$ cat config.mk
export PLATFORM = asap7
export DESIGN_NAME = msi001_spi_queue
export DESIGN_NICKNAME = d
export VERILOG_FILES = /design/src/rtl/msi001_spi_queue.sv
export SDC_FILE = /design/constraint.sdc
export NUM_CORES = 1
export LEC_CHECK = 0
export BUFFER_PORTS_ARGS = -buffer_cell BUFx3_ASAP7_75t_R
export CAP_MARGIN = 20
export CORE_ASPECT_RATIO = 1.1
export CORE_MARGIN = 1.5
export CORE_UTILIZATION = 65
export CORNER = BC
export CTS_BUF_LIST = BUFx4_ASAP7_75t_R BUFx8_ASAP7_75t_R
export DETAILED_ROUTE_END_ITERATION = 7
export GPL_TIMING_DRIVEN = 0
export PLACE_DENSITY = 0.95
export RECOVER_POWER = 100
export SYNTH_ARGS = -nofsm -noshare
export SYNTH_HDL_FRONTEND = slang
export SYNTH_SLANG_ARGS = --single-unit
$ cat constraint.sdc
# times in ps, capacitances in fF
create_clock -name clk -period 650 [get_ports clk]
set_clock_uncertainty 15 [all_clocks]
set_input_delay 195 -clock clk [delete_from_list [all_inputs] [get_ports clk]]
set_output_delay 195 -clock clk [all_outputs]
set_load 5 [all_outputs]
$ cat src/rtl/msi001_spi_queue.sv
// rtl/msi001_spi_queue.sv - queued MSB-first SPI write master for the MSi001 tuner
// Defining MSI001_SPI_TXCNT_EN adds the tx_count[15:0] completed-frame counter output.
module msi001_spi_queue #(
  parameter int DATA_W  = 24,
  parameter int DEPTH   = 4,
  parameter int CLK_DIV = 2,
  parameter int CS_GAP  = 2
) (
  input  logic                       clk,
  input  logic                       rst,
  input  logic                       wr_valid,
  input  logic [DATA_W-1:0]          wr_data,
  output logic                       wr_ready,
  output logic [$clog2(DEPTH+1)-1:0] fifo_level,
  output logic                       busy,
  output logic                       frame_done,
  output logic                       spi_msi001_data_out,
  output logic                       spi_msi001_clk_out,
  output logic                       spi_msi001_en_out
`ifdef MSI001_SPI_TXCNT_EN
  ,
  output logic [15:0]                tx_count
`endif
);
  localparam int AW   = $clog2(DEPTH);
  localparam int LW   = $clog2(DEPTH + 1);
  localparam int BW   = $clog2(DATA_W);
  localparam int CMAX = (CLK_DIV > CS_GAP) ? CLK_DIV : CS_GAP;
  localparam int CW   = $clog2(CMAX + 1);

  typedef enum logic [1:0] {IDLE, LEAD, SHIFT, GAP} state_t;

  logic [DATA_W-1:0] mem_q [DEPTH];
  logic [AW-1:0]     wr_ptr_q, wr_ptr_d, rd_ptr_q, rd_ptr_d;
  logic [LW-1:0]     level_q, level_d;
  state_t            state_q, state_d;
  logic [DATA_W-1:0] shreg_q, shreg_d;
  logic [BW-1:0]     bit_q, bit_d;
  logic [CW-1:0]     cnt_q, cnt_d;
  logic              high_q, high_d;
  logic              data_q, data_d, sclk_q, sclk_d, en_q, en_d, done_q, done_d;
  logic              push, pop;

  assign wr_ready = (level_q != LW'(DEPTH));
  assign push     = wr_valid && wr_ready;
  assign pop      = (state_q == IDLE) && (level_q != '0);

  always_ff @(posedge clk) begin
    if (push) mem_q[wr_ptr_q] <= wr_data;
  end

  always_comb begin
    wr_ptr_d = wr_ptr_q + AW'(push);
    rd_ptr_d = rd_ptr_q + AW'(pop);
    level_d  = level_q + LW'(push) - LW'(pop);
    state_d  = state_q;
    shreg_d  = shreg_q;
    bit_d    = bit_q;
    cnt_d    = cnt_q;
    high_d   = high_q;
    case (state_q)
      IDLE: if (pop) begin
        shreg_d = mem_q[rd_ptr_q];
        bit_d   = BW'(DATA_W - 1);
        cnt_d   = '0;
        state_d = LEAD;
      end
      LEAD: if (cnt_q == CW'(CLK_DIV - 1)) begin
        cnt_d   = '0;
        high_d  = 1'b1;
        state_d = SHIFT;
      end else cnt_d = cnt_q + CW'(1);
      SHIFT: if (cnt_q != CW'(CLK_DIV - 1)) cnt_d = cnt_q + CW'(1);
      else begin
        cnt_d = '0;
        // next bit is staged on the falling edge; the last bit stays put through its low phase
        if (high_q) begin
          high_d = 1'b0;
          if (bit_q != '0) shreg_d = {shreg_q[DATA_W-2:0], 1'b0};
        end else if (bit_q == '0) begin
          state_d = GAP;
        end else begin
          high_d = 1'b1;
          bit_d  = bit_q - BW'(1);
        end
      end
      GAP: if (cnt_q == CW'(CS_GAP - 1)) begin
        cnt_d   = '0;
        state_d = IDLE;
      end else cnt_d = cnt_q + CW'(1);
      default: state_d = IDLE;
    endcase
    // pins follow the state one cycle later, which places en fall two edges after acceptance
    en_d   = !((state_q == LEAD) || (state_q == SHIFT));
    sclk_d = (state_q == SHIFT) && high_q;
    data_d = !en_d && shreg_q[DATA_W-1];
    done_d = (state_q == GAP) && (cnt_q == CW'(CS_GAP - 1));
  end

  always_ff @(posedge clk or posedge rst) begin
    if (rst) begin
      wr_ptr_q <= '0;
      rd_ptr_q <= '0;
      level_q  <= '0;
      state_q  <= IDLE;
      shreg_q  <= '0;
      bit_q    <= '0;
      cnt_q    <= '0;
      high_q   <= 1'b0;
      data_q   <= 1'b0;
      sclk_q   <= 1'b0;
      en_q     <= 1'b1;
      done_q   <= 1'b0;
    end else begin
      wr_ptr_q <= wr_ptr_d;
      rd_ptr_q <= rd_ptr_d;
      level_q  <= level_d;
      state_q  <= state_d;
      shreg_q  <= shreg_d;
      bit_q    <= bit_d;
      cnt_q    <= cnt_d;
      high_q   <= high_d;
      data_q   <= data_d;
      sclk_q   <= sclk_d;
      en_q     <= en_d;
      done_q   <= done_d;
    end
  end

  assign fifo_level          = level_q;
  assign busy                = (state_q != IDLE) || (level_q != '0);
  assign frame_done          = done_q;
  assign spi_msi001_data_out = data_q;
  assign spi_msi001_clk_out  = sclk_q;
  assign spi_msi001_en_out   = en_q;

`ifdef MSI001_SPI_TXCNT_EN
  logic [15:0] txc_q, txc_d;

  always_comb begin
    txc_d = txc_q + 16'(done_d);
  end

  always_ff @(posedge clk or posedge rst) begin
    if (rst) txc_q <= '0;
    else     txc_q <= txc_d;
  end

  assign tx_count = txc_q;
`endif
endmodule
==> metrics.txt <==
Arr. time, crit path=198 ps; critical path class=reg2out; Sw Ratio=31.7%; vias in the first global route=6283; Synth warnings=1; Cell variety after synth=32; non-filler cells, final=898; largest net degree at the start of global routing=18; grt total ovfl=0; first-pass GRT wire length=3100 um; max-slew violation count=0; H-tree depth=4; Routed Antenna Nets=0; Critical Path Fanout Max=8; Mapped Cells=693; CTS tree=done; Worst-path clk slew=14 ps; DRT Wirelength=1940 um; Layout area overhead=12.0%; storage element area=45.1 sq um; share of power burned in registers=48.0%; flops & latches, synth=141; Die Footprint=228 sq um; DRT iter0 DRCs=135; dpl cells=866; Final period util=62.7%; ys async rst share=31.9%; worst min path class=reg2reg; DRT Pass-1 Iters=4; hold slack=25.0 ps; leading register cell type out of synthesis=DFFHQNx1; combinational share of power=31.3%; PD cells=12100 nW/um^2; Fin. Hold Viols=0; Peak Freq=2450 MHz; Die Y=15.7 um; CTS root buf=BUFx4; multi-input combinational cell area=42.9 sq um; CTS max path bufs=2; Post-CTS Resized=0; FILL cells=611; Port Buf Inserts=35; Avg Synthesized Cell Area=0.137 sq um; Int Pwr=880 uW; fraction of layout cells with a size suffix above 1=26.9%; drt drc=0; min Tclk post-route=408 ps; Ports=36; register area share after synthesis=47.4%; Max rail drop VDD=3040 uV; Required @ worst endpoint=440 ps; top cells by area, synth=DFFHQNx1 (29%), DFFASRHQNx1 (18%), NOR2x1 (9.4%), AO21x1 (9.2%), AOI211x1 (4.2%); DR vias/cell=7.43; Num CTS Buffers=17; setup TNS=0 ps; Die Width=14.5 um; # setup viols final=0; core area=143 sq um; crit end category=output port; RSZ-0062 raised after global routing=no; Synth top area share=29.5%; routed vias=6671; Clock Power Share=20.7%; row cnt=46; startpoint types=flip-flop; Post-Syn Area=95.0 sq um; relative slew slack=66.5%; all-layer global routing usage=10.6%; hold_buf cts=0; Sink Count=141; nets=820; largest area contributor in the netlist=DFFHQNx1; MaxCap Viol Count=0; status=completed; Diodes inserted=0; Clock Latency Late Sink=60 ps; GPL Wtd Cong=0.563; initial core utilization=66.5%; Sw Pwr=409 uW; Worst-Margin Slew=107 ps; Leak Pwr=0.0622 uW; Routed wire per std cell=2.16 um; setup bufs post-CTS=0; Final HPWL DP=1340 um
## cell usage in the layout, fill, tap and decap left out, types with 5 or more instances in the layout
master       instances
NOR2x1             103
AO21x1             101
DFFHQNx1            96
INVx1               70
BUFx2               60
DFFASRHQNx1         45
TIEHIx1             45
AND3x1              34
AND2x2              31
NAND2x1             31
OA21x2              30
OA211x2             26
BUFx3               25
OR4x1               24
AOI211x1            23
BUFx8               18
XNOR2x2              8
INVx2                5
## per-stage QoR
step                      setup WS (ps)  utilization (%)  power (uW)  area, sq um
after global routing                237             74.5        1320          106
final                               242             74.5        1290          106
after global placement              282             71.9        1010          103
after detailed placement            284             72.1        1030          103
after floorplan                     314                -         972         96.9
after CTS                           256             75.0        1290          107
## kinds of logic after synthesis
kind of cell / share of synthesized area, %
AO/OA/AOI/OAI: 21.7
XOR/XNOR: 1.69
buffers and inverters: 7.31
flip-flops: 47.4
other: 0.0460
AND/OR/NAND/NOR: 21.9
## cells in the mapped netlist, types with 2 or more instances
library cell / n
OA211x2: 26
DFFHQNx1: 96
NOR2x1: 102
OR2x2: 3
BUFx3: 2
AOI211x1: 23
OR3x1: 4
OR4x1: 24
AOI22x1: 4
OA21x2: 30
NAND2x1: 31
AO21x1: 100
XNOR2x2: 8
AOI21x1: 2
AND2x2: 31
XOR2x2: 2
BUFx2: 42
BUFx6f: 5
AND3x1: 33
DFFASRHQNx1: 45
OAI21x1: 2
INVx1: 68
## worst paths after layout
kind | cells past startpoint | endpoint | slack [ps] | startpoint
worst max-delay path | 4 | busy | 242 | fifo_level[2]
min in group asynchronous | 2 | shreg_q[4] | 142 | rst
worst min register to register | 1 | spi_msi001_data_out | 25 | shreg_q[23]
worst min-delay path | 1 | spi_msi001_data_out | 25 | shreg_q[23]
worst max register to register | 8 | shreg_q[10] | 382 | fifo_level[2]
max in group asynchronous | 4 | shreg_q[0] | 368 | rst
## registers in the layout (all words and copies together) (netlist names)
name / flops
rd_ptr_q: 2
shreg_q: 24
frame_done: 1
spi_msi001_clk_out: 1
spi_msi001_data_out: 1
spi_msi001_en_out: 1
high_q: 1
wr_ptr_q: 2
state_q: 2
mem_q: 96
bit_q: 5
cnt_q: 2
fifo_level: 3
## layer usage
| metal | track usage [%] | wire length [um] |
|---|---|---|
| M5 | 3.33 | 66 |
| M2 | 22.0 | 613 |
| M6 | 0 | 0 |
| M3 | 23.0 | 1010 |
| M4 | 3.19 | 243 |
| M7 | 0 | 0 |
## layout make-up
type	instances	area share [%]
Sequential cell	141	42.3
Multi-Input combinational cell	434	40.3
Buffer	49	3.42
Clock buffer	22	3.34
Timing Repair Buffer	37	2.88
Inverter	68	2.79
Tap cell	92	2.52
Tie cell	45	1.85
Clock inverter	10	0.589
## power by group through the flow
stage	clock network [uW]	logic (uW)	registers [uW]
after floorplan	0	354	618
after global placement	0	391	624
after detailed placement	0	401	626
after CTS	266	405	618
after global routing	275	420	625
final	267	404	618
## worst max-delay path, stage by stage, from the launching register on
cell and delay, ps:
DFFASRHQNx1 39, BUFx2 22, AND3x1 32, NAND2x1 18, BUFx2 24
Note: power is estimated with default switching activity, not from simulation.
